### src/rtl/store_buffer.sv
// store_buffer: posted-write FIFO between the core store port and dmem, with store-to-load forwarding.
// Define STORE_BUF_COALESCE_EN to merge a same-word store into the youngest pending entry.
module store_buffer #(
   parameter int DEPTH = 4,
   parameter int AW    = 32,
   parameter int DW    = 32
) (
   input  logic                     clk,
   input  logic                     reset,
   input  logic                     memwrite,
   input  logic [AW-1:0]            dataadr,
   input  logic [DW-1:0]            writedata,
   output logic                     full,
   input  logic [AW-1:0]            ld_addr,
   output logic                     fwd_hit,
   output logic [DW-1:0]            fwd_data,
   output logic                     mem_we,
   output logic [AW-1:0]            mem_addr,
   output logic [DW-1:0]            mem_wdata,
   input  logic                     mem_ready,
   output logic                     overflow,
   output logic [$clog2(DEPTH):0]   count
);

   localparam int PW = $clog2(DEPTH);
   localparam int CW = PW + 1;

   logic [AW-1:0] addr_q [DEPTH];
   logic [DW-1:0] data_q [DEPTH];
   logic [PW-1:0] wr_ptr_q, wr_ptr_d;
   logic [PW-1:0] rd_ptr_q, rd_ptr_d;
   logic [CW-1:0] count_q, count_d;
   logic          overflow_q, overflow_d;
   logic          drain_s, enq_s, coal_s, wr_en_s;
   logic [PW-1:0] wr_idx_s;
   logic [PW-1:0] fwd_idx_s;

   // Word-granular compare; byte-offset bits are shifted out.
   function automatic logic word_match(input logic [AW-1:0] a, input logic [AW-1:0] b);
      return ((a ^ b) >> 2) == {AW{1'b0}};
   endfunction

   assign full      = (count_q == CW'(DEPTH));
   assign mem_we    = (count_q != {CW{1'b0}});
   assign mem_addr  = mem_we ? addr_q[rd_ptr_q] : {AW{1'b0}};
   assign mem_wdata = mem_we ? data_q[rd_ptr_q] : {DW{1'b0}};
   assign overflow  = overflow_q;
   assign count     = count_q;
   assign drain_s   = mem_we & mem_ready;

`ifdef STORE_BUF_COALESCE_EN
   logic [PW-1:0] tail_s;
   assign tail_s   = wr_ptr_q - PW'(1);
   // The head leaving this cycle cannot absorb a store; it would be lost.
   assign coal_s   = memwrite & mem_we & word_match(addr_q[tail_s], dataadr)
                     & ~(drain_s & (count_q == CW'(1)));
   assign wr_idx_s = coal_s ? tail_s : wr_ptr_q;
`else
   assign coal_s   = 1'b0;
   assign wr_idx_s = wr_ptr_q;
`endif

   assign enq_s   = memwrite & ~full & ~coal_s;
   assign wr_en_s = enq_s | coal_s;

   // Next-state for pointers, occupancy and the sticky overflow flag.
   always_comb begin
      wr_ptr_d   = wr_ptr_q;
      rd_ptr_d   = rd_ptr_q;
      count_d    = count_q;
      overflow_d = overflow_q;
      if (enq_s) wr_ptr_d = wr_ptr_q + PW'(1);
      else       wr_ptr_d = wr_ptr_q;
      if (drain_s) rd_ptr_d = rd_ptr_q + PW'(1);
      else         rd_ptr_d = rd_ptr_q;
      case ({enq_s, drain_s})
         2'b10:   count_d = count_q + CW'(1);
         2'b01:   count_d = count_q - CW'(1);
         default: count_d = count_q;
      endcase
      if (memwrite & full & ~coal_s) overflow_d = 1'b1;
      else                           overflow_d = overflow_q;
   end

   // Forwarding scan oldest to youngest so the youngest match wins.
   always_comb begin
      fwd_hit   = 1'b0;
      fwd_data  = {DW{1'b0}};
      fwd_idx_s = rd_ptr_q;
      for (int k = 0; k < DEPTH; k++) begin
         fwd_idx_s = rd_ptr_q + PW'(k);
         if ((CW'(k) < count_q) && word_match(addr_q[fwd_idx_s], ld_addr)) begin
            fwd_hit  = 1'b1;
            fwd_data = data_q[fwd_idx_s];
         end else begin
            fwd_hit  = fwd_hit;
            fwd_data = fwd_data;
         end
      end
   end

   // Control state register with synchronous reset.
   always_ff @(posedge clk) begin
      if (reset) begin
         wr_ptr_q   <= {PW{1'b0}};
         rd_ptr_q   <= {PW{1'b0}};
         count_q    <= {CW{1'b0}};
         overflow_q <= 1'b0;
      end else begin
         wr_ptr_q   <= wr_ptr_d;
         rd_ptr_q   <= rd_ptr_d;
         count_q    <= count_d;
         overflow_q <= overflow_d;
      end
   end

   // Entry storage; validity comes from count, so no reset is needed here.
   always_ff @(posedge clk) begin
      if (wr_en_s) begin
         addr_q[wr_idx_s] <= dataadr;
         data_q[wr_idx_s] <= writedata;
      end
   end

endmodule

### config.mk
export PLATFORM = ihp-sg13g2
export DESIGN_NAME = store_buffer
export DESIGN_NICKNAME = d
export VERILOG_FILES = /design/src/rtl/store_buffer.sv
export SDC_FILE = /design/constraint.sdc
export NUM_CORES = 1
export LEC_CHECK = 0
export ABC_AREA = 1
export BUFFER_PORTS_ARGS = -buffer_cell sg13g2_buf_2
export CAP_MARGIN = 15
export CORE_ASPECT_RATIO = 0.7
export CORE_UTILIZATION = 50
export CTS_CLUSTER_SIZE = 6
export DETAILED_ROUTE_END_ITERATION = 8
export PLACE_DENSITY = 0.69
export REMOVE_ABC_BUFFERS = 1
export SETUP_SLACK_MARGIN = 0.15
export SLEW_MARGIN = 20
export SYNTH_ARGS = -nofsm -noshare
export SYNTH_HDL_FRONTEND = slang
export SYNTH_SLANG_ARGS = --single-unit
### constraint.sdc
create_clock -name clk -period 4.6 [get_ports clk]
set_clock_uncertainty 0.2 [all_clocks]
set_input_delay 0.92 -clock clk [delete_from_list [all_inputs] [get_ports clk]]
set_output_delay 0.92 -clock clk [all_outputs]
set_load 0.02 [all_outputs]
# Word-level counts from Yosys, hierarchy flattened
# Memories as Yosys holds them, arrays and structs flattened. A register that Yosys moved wholly into a read port is not among the register bits.
# Cells that the tools add are included.
[word_totals]
ff_bits = 8
mem_bits_rw = 256
inputBits = 100
output_inout_bits = 103
wordCells = 54
n_memories = 2
[classes]
addsub = 6
magnitude_cmp = 4
n_eq_ne = 3
mux = 17
bitwise = 8
reduce_logical = 10
[memory_table]
columns = ["memory", "depth", "width", "rd", "rd_clocked_by_memory_dff", "write_ports", "line_no", "rtl"]
rows = [
  ["addr_q", 4, 32, 4, 1, 1, "28", "logic [AW-1:0] addr_q [DEPTH];"],
  ["data_q", 4, 32, 4, 1, 1, "29", "logic [DW-1:0] data_q [DEPTH];"],
]
[op_table]
columns = ["operator", "n"]
rows = [
  ["$mux W32", 6],
  ["$logic_not A32 Y1", 4],
  ["$xor A32 B32 Y32", 4],
  ["$mux W2", 4],
  ["$lt A1 B3 Y1 const A", 2],
  ["$lt A2 B3 Y1 const A", 2],
  ["$mux W1", 6],
  ["$pmux W3 S2", 1],
  ["$add A2 B1 Y2 const B", 2],
  ["$add A2 B2 Y2 const B", 2],
  ["$logic_and A1 B1 Y1", 4],
  ["$add A3 B1 Y3 const B", 1],
  ["$and A1 B1 Y1", 3],
  ["$eq A3 B3 Y1 const B", 1],
  ["$reduce_bool A3 Y1", 1],
  ["$sub A3 B1 Y3 const B", 1],
  ["$eq A2 B1 Y1 const B", 1],
  ["$eq A2 B2 Y1 const B", 1],
  ["$reduce_bool A2 Y1", 1],
  ["$not A1 Y1", 1],
]

# Logic depth before layout (Yosys ltp)
# Gate-level depths: netlist (run 1).
# An unclocked memory read counts as a cell.
[depth]
depth_word = 8
depth_mapped = 22
mapped_depth_nobuf = 16

# Worst setup path before layout (run 1)
# OpenSTA, ideal clock, no wires.
[synth_timing]
path_type = "input to output"
from = "in ld_addr[5]"
to = "out fwd_data[10]"
arrival_time_ns = 1.948
required_ns = 3.480
path_slack_ns = 1.532
cell_stages = 14
path_buffers = 4
path_cell_list = "buf_1 > inv_1 > nand3_1 > nand2_1 > nand3_1 > nor2_2 > nand2_2 > buf_4 > nand2b_2 > buf_8 > buf_16 > nand2_2 > nand2_2 > a21oi_2"
[synth_between]
elab_chain_cells = 7
word_cells_on_any_way = 16
cone_classes = "mux (4); bitwise (4); reduce/logical (8)"
[synth_rtl]
columns = ["element", "line_no", "rtl"]
rows = [
  ["start: declaration", "14", "input logic [AW-1:0] ld_addr,"],
  ["$xor A32 B32 Y32", "40", "return ((a ^ b) >> 2) == {AW{1'b0}};"],
  ["$logic_not A32 Y1", "40", ""],
  ["$logic_and A1 B1 Y1", "92", "if ((CW'(k) < count_q) && word_match(addr_q[fwd_idx_s], ld_addr)) begin"],
  ["$mux W32 (3 in series)", "92", ""],
  ["$mux W32 *", "92", ""],
  ["end: declaration", "16", "output logic [DW-1:0] fwd_data,"],
]
# Every way passes the cells marked *; elsewhere a longest branch is shown, timed or not.

# Worst setup path after layout (run 1)
[layout_timing]
from = "reg rd_ptr_q[1]"
to = "out fwd_data[2]"
[layout_between]
elab_chain_cells = 8
word_cells_on_any_way = 17
cone_classes = "add/sub (3); mux (3); bitwise (3); reduce/logical (6); memory (2)"
[layout_rtl]
columns = ["element", "line_no", "rtl"]
rows = [
  ["start: declaration", "31", "logic [PW-1:0] rd_ptr_q, rd_ptr_d;"],
  ["start signal: assignment", "106", "rd_ptr_q <= {PW{1'b0}};"],
  ["start signal: assignment", "111", "rd_ptr_q <= rd_ptr_d;"],
  ["$add A2 B1 Y2", "91", "fwd_idx_s = rd_ptr_q + PW'(k);"],
  ["$mem_v2 Z4 W32", "--", ""],
  ["$xor A32 B32 Y32", "40", ""],
  ["$logic_not A32 Y1", "40", ""],
  ["$logic_and A1 B1 Y1", "92", ""],
  ["$mux W32 (2 in series)", "92", ""],
  ["$mux W32 *", "92", ""],
]
# Marks and branches as above.

==> results of run 1 <==
==> routing by layer <==
layer | share of wire (%) | vias up
Metal1 | - | 12150
Metal2 | 46 | 10270
Metal3 | 50 | 519
Metal4 | 3.6 | 11
Metal5 | 0.22 | -
==> flip-flops by register name, summed over array words and instances, names as in the netlist, named ones only <==
| name | flops |
|---|---|
| addr_q | 128 |
| data_q | 128 |
| count | 3 |
| rd_ptr_q | 2 |
| wr_idx_s | 2 |
| overflow | 1 |
==> what timing repair did <==
action                                  CTS  global route
resized for setup                         0             2
setup buffers                             0             7
endpoints found under the setup margin    0            25
==> cells by family (layout without fill, tap and decap cells) <==
family | count (synthesis) | after routing
other | 1 | 266
AOI/OAI and AO/OA | 775 | 775
buffers and inverters | 583 | 921
xor gates and xnor gates | 30 | 30
DFF | 266 | 266
and+or+nand+nor | 1824 | 1824
==> final cells by class <==
type / instances / area, µm²
tie cells: 266 / 1931
clock buffers: 57 / 2586
fillers: 4832 / 34020
repair buffers: 547 / 4385
flip-flops and latches: 266 / 13030
multi-input cells: 2629 / 22140
inverters: 316 / 1769
clock inverters: 1 / 10.89
==> power groups by stage <==
stage          Clock, mW  Combinational [mW]  Sequential, mW
2_1_floorplan          0                3.42            4.43
4_1_cts             2.64                4.75            4.37
5_1_grt             2.73                5.38            4.44
3_3_place_gp           0                4.66            4.39
3_5_place_dp           0                4.73            4.39
6_report            2.63                4.83            4.38
==> synthesized netlist by cell type, types with 2 or more instances <==
cell type,number
nand2_1,1035
inv_4,3
a21oi_1,172
buf_1,102
nor2_2,50
buf_4,32
buf_8,36
inv_1,310
inv_2,2
nand2b_1,93
o21ai_1,558
nand2_2,89
buf_16,26
nor2_1,278
nor3_1,35
a22oi_1,8
buf_2,71
xnor2_1,28
nor2b_2,2
nand3_1,195
xor2_1,2
nand2b_2,2
and2_1,3
a21oi_2,37
nor2b_1,35
nand3b_1,6
dfrbpq_1,266
==> worst min-delay path, stage by stage (launching register included) <==
cell      delay, ns
dfrbpq_1       0.17
a21oi_1        0.04
nor2_1         0.03
==> how the worst max path moves through the flow <==
stage | endpoint | startpoint | cells after the start | slack (ns)
4_1_cts | fwd_data[31] | rd_ptr_q[0]$_SDFFE_PP0P_ | 20 | 0.27
3_5_place_dp | fwd_data[31] | rd_ptr_q[0]$_SDFFE_PP0P_ | 20 | 0.61
6_report | fwd_data[2] | rd_ptr_q[1]$_SDFFE_PP0P_ | 19 | 0.43
5_1_grt | fwd_data[15] | rd_ptr_q[0]$_SDFFE_PP0P_ | 20 | 0.17
2_1_floorplan | fwd_data[0] | rd_ptr_q[0]$_SDFFE_PP0P_ | 12 | -4.79
3_3_place_gp | fwd_data[31] | rd_ptr_q[0]$_SDFFE_PP0P_ | 21 | 0.64
==> stage by stage <==
| step | setup slack [ns] | power, mW | setup TNS [ns] |
|---|---|---|---|
| 3_5_place_dp | 0.6051 | 9.122 | 0 |
| 3_3_place_gp | 0.6383 | 9.043 | 0 |
| 4_1_cts | 0.2658 | 11.76 | 0 |
| 6_report | 0.4267 | 11.83 | 0 |
| 5_1_grt | 0.1708 | 12.54 | 0 |
| 2_1_floorplan | -4.787 | 7.847 | -160.87 |
==> results_dict.tcl, run 1 <==
set metrics [dict create \
    synth_top_flop_cell "dfrbpq_1" \
    area_growth_syn_to_layout_pct 12.31 \
    gr-max-usage-layer "Metal2" \
    setup_viol 0 \
    layout_common_cells "nand2_1 (1,035), o21ai_1 (558), buf_1 (337), inv_1 (310), nor2_1 (278)" \
    comb_power_share_pct 40.8 \
    initial_core_util_pct 51.12 \
    drv_slew 0 \
    placed_area_um2 43170 \
    tightest_slew_ns 0.9331 \
    dp.cells 4017 \
    crit_type "flop to primary output" \
    clock_latency_ns 0.28 \
    syn_area_per_cell_um2 11.73 \
    io_buffers 200 \
    drt_iter0_markers 1275 \
    grt_setup_unrepaired "false" \
    p_clk_share_pct 22.2 \
    vias 22950 \
    netlist_instances 3479 \
    cp_max_fo 8 \
    metal4_length_um 3609 \
    status "finished clean" \
    relSlewSlack_pct 62.78 \
    synth_top_cell_by_area "dfrbpq_1" \
    crit_top_cell "buf_1" \
    dpl.hpwl_um 81470 \
    routabilityCongestion 0.5508 \
    metal3_length_um 50000 \
    pwr_density_cell_nw_per_um2 258.0 \
    worstPathCellList "buf_1 > buf_1 > buf_1 > buf_1 > o21ai_1 > o21ai_1 > nor2_1 > nor2_2 > nand2_1 > nor2_1 > nand2_1 > nor2_2 > nand2_2 > buf_1 > buf_1 > nor2_1 > nor2_1 > a21oi_2 > buf_2" \
    synth-xor-area-share_pct 1.067 \
    synthSimpleGateAreaFrac_pct 35.42 \
    utilization_pct 57.41 \
    r2r_slack_ns 2.13 \
    antenna_found_initial 0 \
    cts_buffer_depth 3 \
    rows 62 \
    htreeDepth 3 \
    grt_pass1_vias 22860 \
    hold_viol 0 \
    fin_crit_ns 4.173 \
    layout.nets 4180 \
    cts_hold_buf 0 \
    die_x_um 376.5 \
    die_y_um 274.1 \
    post_layout_nonfiller_instances 4082 \
    switchingPower_mw 4.453 \
    yosys_warnings 1 \
    yosysUniqueCellTypes 30 \
    clkTransAtPathRegs_ns 0.02 \
    fin_hold_ws_ns 0.07851 \
    hold_end "overflow$_SDFFE_PP0P_" \
    crit_path_end_kind "primary output" \
    metal2_length_um 46220 \
    total_leakage_power_nw 2310 \
    drt_wl_total_um 100000 \
    seqPwrFrac_pct 37.0 \
    diodes 0 \
    drv_fanout 0 \
    max_stage_delay_ns 0.26 \
    synth-compound-area-share_pct 17.75 \
    seq_area_frac_synth_pct 31.92 \
    taps 0 \
    worst_r2r_path_depth 11 \
    maxClockFrequency_ghz 0.2396 \
    ir_drop_uv 11430 \
    drc 0 \
    finalInstanceArea_um2 45850 \
    power.internal_mw 7.373 \
    clock-sinks 266 \
    synth_comb_area_leader "simple AND/OR/NAND/NOR gates" \
    path_delay_family "buffers and inverters" \
    viasPerCell 5.622 \
    drive_above_1_share_pct 11.12 \
    cts_root_buf "buf_16" \
    hold_path_depth 2 \
    grtUsagemetal3_pct 22.87 \
    ys_seq_elements 266 \
    gr-usage-all-layers_pct 12.29 \
    drt_pass1_iterations 5 \
    die_area_um2 103200 \
    pin_count 203 \
    final_common_cell "nand2_1" \
    grt_remaining_overflow 0 \
    drv_cap 0 \
    swShare_pct 37.65 \
    antenna_left 0 \
    period_share_pct 90.72 \
    arrival_ns 3.05 \
    routedWlPerCell_um 24.51 \
    slowest_stage "dfrbpq_1" \
    timing.rr.end "count[0]$_SDFFE_PP0P_" \
    cp-start-kind "flop" \
    hp-start "overflow$_SDFFE_PP0P_" \
    hold_class "flop to flop" \
    netlist_top_cells_area "dfrbpq_1 (32%), nand2_1 (18%), o21ai_1 (12%)" \
    core_um2 79870 \
    numCtsBuffers 54 \
    cts_tree "built" \
    grtUsagemetal4_pct 0.08122 \
    grt_max_degree 9 \
    critPathBufInv 7 \
    timing.rr.start "count[1]$_SDFFE_PP0P_" \
    synth_top_area_share_pct 31.92 \
    synth_mux_area_share_pct 0 \
    grt_pass1_wl_um 151700 \
    metal2_usage_pct 26.34 \
    required_ns 3.48 \
    syn_area_um2 40830 \
]
Power figures use the tool's default switching activity.
==> run 2: changes to the inputs <==
--- a/config.mk
+++ b/config.mk
@@ -5,14 +5,13 @@
 export SDC_FILE = /design/constraint.sdc
 export NUM_CORES = 1
 export LEC_CHECK = 0
-export ABC_AREA = 1
 export BUFFER_PORTS_ARGS = -buffer_cell sg13g2_buf_2
 export CAP_MARGIN = 15
 export CORE_ASPECT_RATIO = 0.7
 export CORE_UTILIZATION = 50
 export CTS_CLUSTER_SIZE = 6
 export DETAILED_ROUTE_END_ITERATION = 8
-export PLACE_DENSITY = 0.69
+export PLACE_DENSITY = 0.7
 export REMOVE_ABC_BUFFERS = 1
 export SETUP_SLACK_MARGIN = 0.15
 export SLEW_MARGIN = 20
==> run 2 against run 1 <==
  * Via count is 31% lower
  * Largest power group is now sequential cells
  * Total power down 13%
  * Routed wire length fell by 12%
  * Non-clock buffer count fell by 126
  * First-iteration DRC count is 1.3% higher
  * Design area shrank 9.1%
  * Cell count fell by 42%
  * Area after synthesis down 12%
  * Synthesized cell count is 48% lower
==> results_dict.tcl, run 2 <==
set metrics [dict create \
    status "finished clean" \
    grt_setup_unrepaired "true" \
    grt_pass1_vias 16860 \
    cts_tree "built" \
    yosysUniqueCellTypes 36 \
    drt_pass1_iterations 5 \
    r2r_slack_ns 1.90 \
    arrival_ns 3.20 \
    netlist_top_cells_area "dfrbpq_1 (36%), mux2_1 (26%), mux4_1 (11%)" \
    die_y_um 259.8 \
    clkTransAtPathRegs_ns 0.02 \
    fin_hold_ws_ns 0.08251 \
    slowest_stage "and3_2" \
    io_buffers 200 \
    clock_latency_ns 0.27 \
    cts_root_buf "buf_16" \
    seq_area_frac_synth_pct 36.09 \
    taps 0 \
    crit_type "input port to primary output" \
    gr-usage-all-layers_pct 12.21 \
    cp-startpoint "ld_addr[11]" \
    core_um2 71510 \
    cp-start-kind "input port" \
    drv_slew 0 \
    critical_path_depth 12 \
    grt_remaining_overflow 0 \
    synth_top_area_share_pct 36.09 \
    drv_cap 0 \
    drt_wl_total_um 88440 \
    metal4_length_um 3472 \
    tightest_slew_ns 1.298 \
    grt_max_degree 9 \
    synth_top_cell_by_area "dfrbpq_1" \
    viasPerCell 6.780 \
    routedWlPerCell_um 37.67 \
    yosys_warnings 1 \
    synth_top_flop_cell "dfrbpq_1" \
    vias 15920 \
    routabilityCongestion 0.5983 \
    max_stage_delay_ns 0.35 \
    worst_slack_ns 0.2812 \
    drc 0 \
    area_growth_syn_to_layout_pct 15.38 \
    drt_iter0_markers 1292 \
    syn_area_um2 36110 \
    layout_common_cells "mux2_1 (509), tiehi (266), dfrbpq_1 (265), buf_2 (226), buf_1 (188)" \
    dp_slack_ns 0.3209 \
    cp_max_fo 8 \
    hp-start "overflow$_SDFFE_PP0P_" \
    fin_crit_ns 4.319 \
    netlist_top_cells_count "mux2_1 (509), dfrbpq_1 (266), buf_1 (105), nor2_1 (104), mux4_1 (103)" \
    path_delay_family "simple AND/OR/NAND/NOR gates" \
    die_area_um2 92550 \
    die_x_um 356.2 \
    period_share_pct 93.89 \
    maxClockFrequency_ghz 0.2315 \
    final_common_cell "mux2_1" \
    grt_pass1_wl_um 131100 \
    metal2_length_um 41110 \
    hold_class "flop to flop" \
    setup_viol 0 \
    dpl.hpwl_um 70960 \
    metal3_length_um 43000 \
    numCtsBuffers 54 \
    drv_fanout 0 \
    htreeDepth 3 \
    antenna_found_initial 0 \
    total_leakage_power_nw 2155 \
    relSlewSlack_pct 48.25 \
    crit_path_end_kind "primary output" \
    worstPathCellList "buf_2 > inv_1 > xnor2_1 > nor4_1 > nand3_1 > nor4_1 > and3_2 > buf_1 > buf_1 > a221oi_1 > a221oi_1 > buf_2" \
    hold_path_depth 2 \
    pwr_density_cell_nw_per_um2 248.3 \
    layout.nets 2446 \
    synth.most_common_cell "mux2_1" \
    cts_buffer_depth 3 \
    hold_viol 0 \
    pin_count 203 \
    ir_drop_uv 3442 \
    critPathBufInv 5 \
    finalPower_mw 10.34 \
    worst_r2r_path_depth 8 \
    initial_core_util_pct 50.49 \
    drive_above_1_share_pct 12.90 \
    rows 59 \
    syn_area_per_cell_um2 19.96 \
    antenna_left 0 \
    netlist_instances 1809 \
    timing.rr.start "count[0]$_SDFFE_PP0P_" \
    clock-sinks 266 \
    required_ns 3.48 \
    diodes 0 \
    ys_seq_elements 266 \
]
## run 2: changes by cell type after synthesis, sizes merged, moves of 54 or more
cell,change
nor2,-224
a21oi,-171
o21ai,-536
buf,-62
nand2,-1103
mux2,+510
inv,-263
xnor2,+54
nand3,-152
a221oi,+75
mux4,+103
nand2b,-88
## run 2: final cells by class
type | instances | area, µm²
inverter | 53 | 293.9
fill | 3638 | 29850
multi-input combinational | 1284 | 20260
clock inverter | 1 | 10.89
clock buffer | 57 | 2586
timing repair buffer | 421 | 3544
sequential | 266 | 13030
tie | 266 | 1931
## run 2: stage by stage
step	area [µm²]	util, %	setup TNS (ns)	instances
2_1_floorplan	35500	-	-138.63	1869
3_3_place_gp	39020	54.57	0	2289
3_5_place_dp	39020	54.57	0	2289
4_1_cts	41620	58.20	0	2347
5_1_grt	41660	58.26	0	2348
6_report	41660	58.26	0	2348
## run 2: tightest hold or removal path, delay by kind of cell, from the launching register on
| kind | cells | cell delay (ns) |
|---|---|---|
| AO/OA/AOI/OAI | 1 | 0.04 |
| AND/OR/NAND/NOR | 1 | 0.03 |
| flip-flops | 1 | 0.17 |
## run 2: timing repair
action,in CTS,in global routing
setup endpoints to repair,9,28
resized for setup,2,10
hold buffers,0,0
pin swaps,0,2
setup buffers,0,1
## run 2: report_power, final
part	total (mW)	switching (mW)	internal [mW]
Clock	2.62	0.816	1.80
Combinational	3.08	1.39	1.69
Sequential	4.64	0.535	4.11
Total	10.3	2.74	7.60
## run 2: path summary, 6_finish.rpt
check,to
max reg2reg,data_q[0][10]$_DFFE_PP_
max,fwd_data[15]
min reg2reg,overflow$_SDFFE_PP0P_
min,overflow$_SDFFE_PP0P_
## run 2: kinds of logic after synthesis
logic type,Yosys count,share of synthesized area [%]
flip-flops,266,36.09
buffers and inverters,258,7.809
AND/OR/NAND/NOR,403,10.13
XOR/XNOR,87,3.498
other,1,0.02010
AO/OA/AOI/OAI,181,5.951
multiplexers,613,36.50
## run 2: metal layers
metal | part of all wire [%] | track usage (%)
Metal2 | 46 | 26.83
Metal4 | 3.9 | 0.3869
Metal5 | 0.97 | 0.2732
Metal3 | 49 | 21.71
==> run 3: changes to the inputs <==
--- a/config.mk
+++ b/config.mk
@@ -7,11 +7,11 @@
 export LEC_CHECK = 0
 export BUFFER_PORTS_ARGS = -buffer_cell sg13g2_buf_2
 export CAP_MARGIN = 15
-export CORE_ASPECT_RATIO = 0.7
+export CORE_ASPECT_RATIO = 0.8
 export CORE_UTILIZATION = 50
 export CTS_CLUSTER_SIZE = 6
 export DETAILED_ROUTE_END_ITERATION = 8
-export PLACE_DENSITY = 0.7
+export PLACE_DENSITY = 0.75
 export REMOVE_ABC_BUFFERS = 1
 export SETUP_SLACK_MARGIN = 0.15
 export SLEW_MARGIN = 20
==> run 3 against run 2 <==
  * Cell count increased by 0.34%
  * Setup slack improved by 0.018 ns
  * Global-route usage is essentially flat
  * Design area is 0.17% higher
  * Via count increased by 1.8%
  * Combinational power barely moved
  * Routed wire length up 0.13%
  * Sequential cell count stayed put
  * Register-to-register slack worse by 0.06 ns
  * Largest cell class unchanged
  * Largest power group unchanged
==> results_dict.tcl, run 3 (synthesized netlist as in run 2, its figures left out) <==
set metrics [dict create \
    critPathBufInv 7 \
    ir_drop_uv 2403 \
    clock-sinks 266 \
    drt_pass1_iterations 5 \
    layout.nets 2454 \
    diodes 0 \
    required_ns 3.48 \
    worst_slack_ns 0.2990 \
    post_layout_nonfiller_instances 2356 \
    viasPerCell 6.877 \
    antenna_left 0 \
    cp_max_fo 7 \
    layout_common_cells "mux2_1 (509), tiehi (266), dfrbpq_1 (265), buf_2 (224), buf_1 (198)" \
    cts_tree "built" \
    critical_path_depth 15 \
    vias 16200 \
    relSlewSlack_pct 67.16 \
    die_y_um 275.4 \
    fin_crit_ns 4.301 \
    grt_setup_unrepaired "false" \
    setup_viol 0 \
    hold_viol 0 \
    drt_iter0_markers 1334 \
    dpl.hpwl_um 71000 \
    grt_pass1_wl_um 131000 \
    tightest_slew_ns 0.8235 \
    dp_slack_ns 0.2978 \
    grt_max_degree 9 \
    antenna_found_initial 0 \
    htreeDepth 3 \
    clkTransAtPathRegs_ns 0.02 \
    worstPathCellList "buf_8 > buf_2 > buf_1 > buf_1 > mux2_1 > and2_1 > o21ai_1 > nand4_1 > nor4_1 > nand3_1 > buf_1 > buf_1 > nor2_1 > a221oi_1 > buf_2" \
    drt_wl_total_um 88560 \
    crit_top_cell "buf_1" \
    power.internal_mw 7.602 \
    finalPower_mw 10.33 \
    grt_remaining_overflow 0 \
    worst_r2r_path_depth 10 \
    crit_path_end_kind "primary output" \
    total_leakage_power_nw 2140 \
    swShare_pct 26.41 \
    drc 0 \
    area_growth_syn_to_layout_pct 15.58 \
    switchingPower_mw 2.730 \
    drive_above_1_share_pct 12.78 \
    drv_cap 0 \
    routedWlPerCell_um 37.59 \
    pin_count 203 \
    grt_pass1_vias 16900 \
    cts_root_buf "buf_16" \
    io_buffers 200 \
    numCtsBuffers 54 \
    final_common_cell "mux2_1" \
    core_um2 71440 \
    cts_buffer_depth 3 \
    drv_slew 0 \
    gr-usage-all-layers_pct 12.19 \
    maxClockFrequency_ghz 0.2325 \
    rows 63 \
    seqPwrFrac_pct 45.0 \
    routabilityCongestion 0.6006 \
    max_stage_delay_ns 0.38 \
    cts_hold_buf 0 \
    taps 0 \
    clock_latency_ns 0.27 \
    dp.cells 2297 \
    arrival_ns 3.18 \
    hold_path_depth 2 \
    slowest_stage "nor4_1" \
    p_clk_share_pct 25.3 \
    drv_fanout 0 \
    period_share_pct 93.50 \
    comb_power_share_pct 29.8 \
    die_area_um2 92370 \
    seqCellArea_um2 13030 \
    cp-start-kind "flop" \
    hold_class "flop to flop" \
    status "finished clean" \
    die_x_um 335.4 \
    path_delay_family "buffers and inverters" \
    initial_core_util_pct 50.54 \
    multi_input_area_um2 20260 \
    pwr_density_cell_nw_per_um2 247.6 \
    nFillCells 3634 \
    crit_type "flop to primary output" \
]
## run 3: cell count changes in the layout (fill, tap and decap cells not counted), sizes merged
cell	previous run	this run
buf	478	486
## run 3: final timing paths
check	from	end	slack, ns
worst min-delay path	overflow$_SDFFE_PP0P_	overflow$_SDFFE_PP0P_	0.09
worst max register to register	count[0]$_SDFFE_PP0P_	data_q[1][8]$_DFFE_PP_	1.84
worst min register to register	overflow$_SDFFE_PP0P_	overflow$_SDFFE_PP0P_	0.09
worst max-delay path	rd_ptr_q[0]$_SDFFE_PP0P_	fwd_data[26]	0.30
## run 3: timing repair
action                                  4_1_cts  5_1_grt
gates resized for setup                       1        5
pin swaps                                     0        1
setup buffers                                 0        1
gates cloned                                  0        0
endpoints found under the setup margin        5       31
## run 3: routing by layer
| metal | routed length [µm] | track usage (%) | vias up |
|---|---|---|---|
| Metal1 | - | - | 7845 |
| Metal2 | 42710 | 28.47 | 7621 |
| Metal3 | 40550 | 20.20 | 696 |
| Metal4 | 4604 | 0.5294 | 41 |
| Metal5 | 697 | 0.2716 | - |
## run 3: metrics by stage
stage,util [%],setup TNS (ns),hold WS [ns],area [µm²]
floorplan,-,-138.63,0.09947,35500
global placement,54.72,0,0.07526,39090
detailed placement,54.72,0,0.08596,39090
CTS,58.37,0,0.09166,41700
global route,58.41,0,0.1195,41730
finish,58.41,0,0.09244,41730
## run 3: final cells by class
type,count,area share (%)
Clock buffer,57,6.196
Clock inverter,1,0.02609
Inverter,53,0.7043
Multi-Input combinational cell,1284,48.55
Sequential cell,266,31.23
Tie cell,266,4.626
Timing Repair Buffer,429,8.665
## run 3: power groups by stage
stage / Combinational (mW) / Clock [mW] / Sequential [mW]
after floorplan: 2.75 / 0 / 4.55
after global placement: 2.95 / 0 / 4.59
after detailed placement: 3.00 / 0 / 4.66
after CTS: 3.03 / 2.62 / 4.64
after global routing: 3.26 / 2.70 / 4.73
final: 3.08 / 2.61 / 4.65
## run 3: worst reg2reg max path, stage delays in order, from the launching register on
cell and delay, ns:
dfrbpq_1 0.19, buf_1 0.16, nor2b_1 0.07, nor2b_1 0.11, nor2b_1 0.18, nand2_1 0.14, nor2_1 0.49, buf_2 0.31
buf_1 0.30, buf_1 0.27, mux2_1 0.21
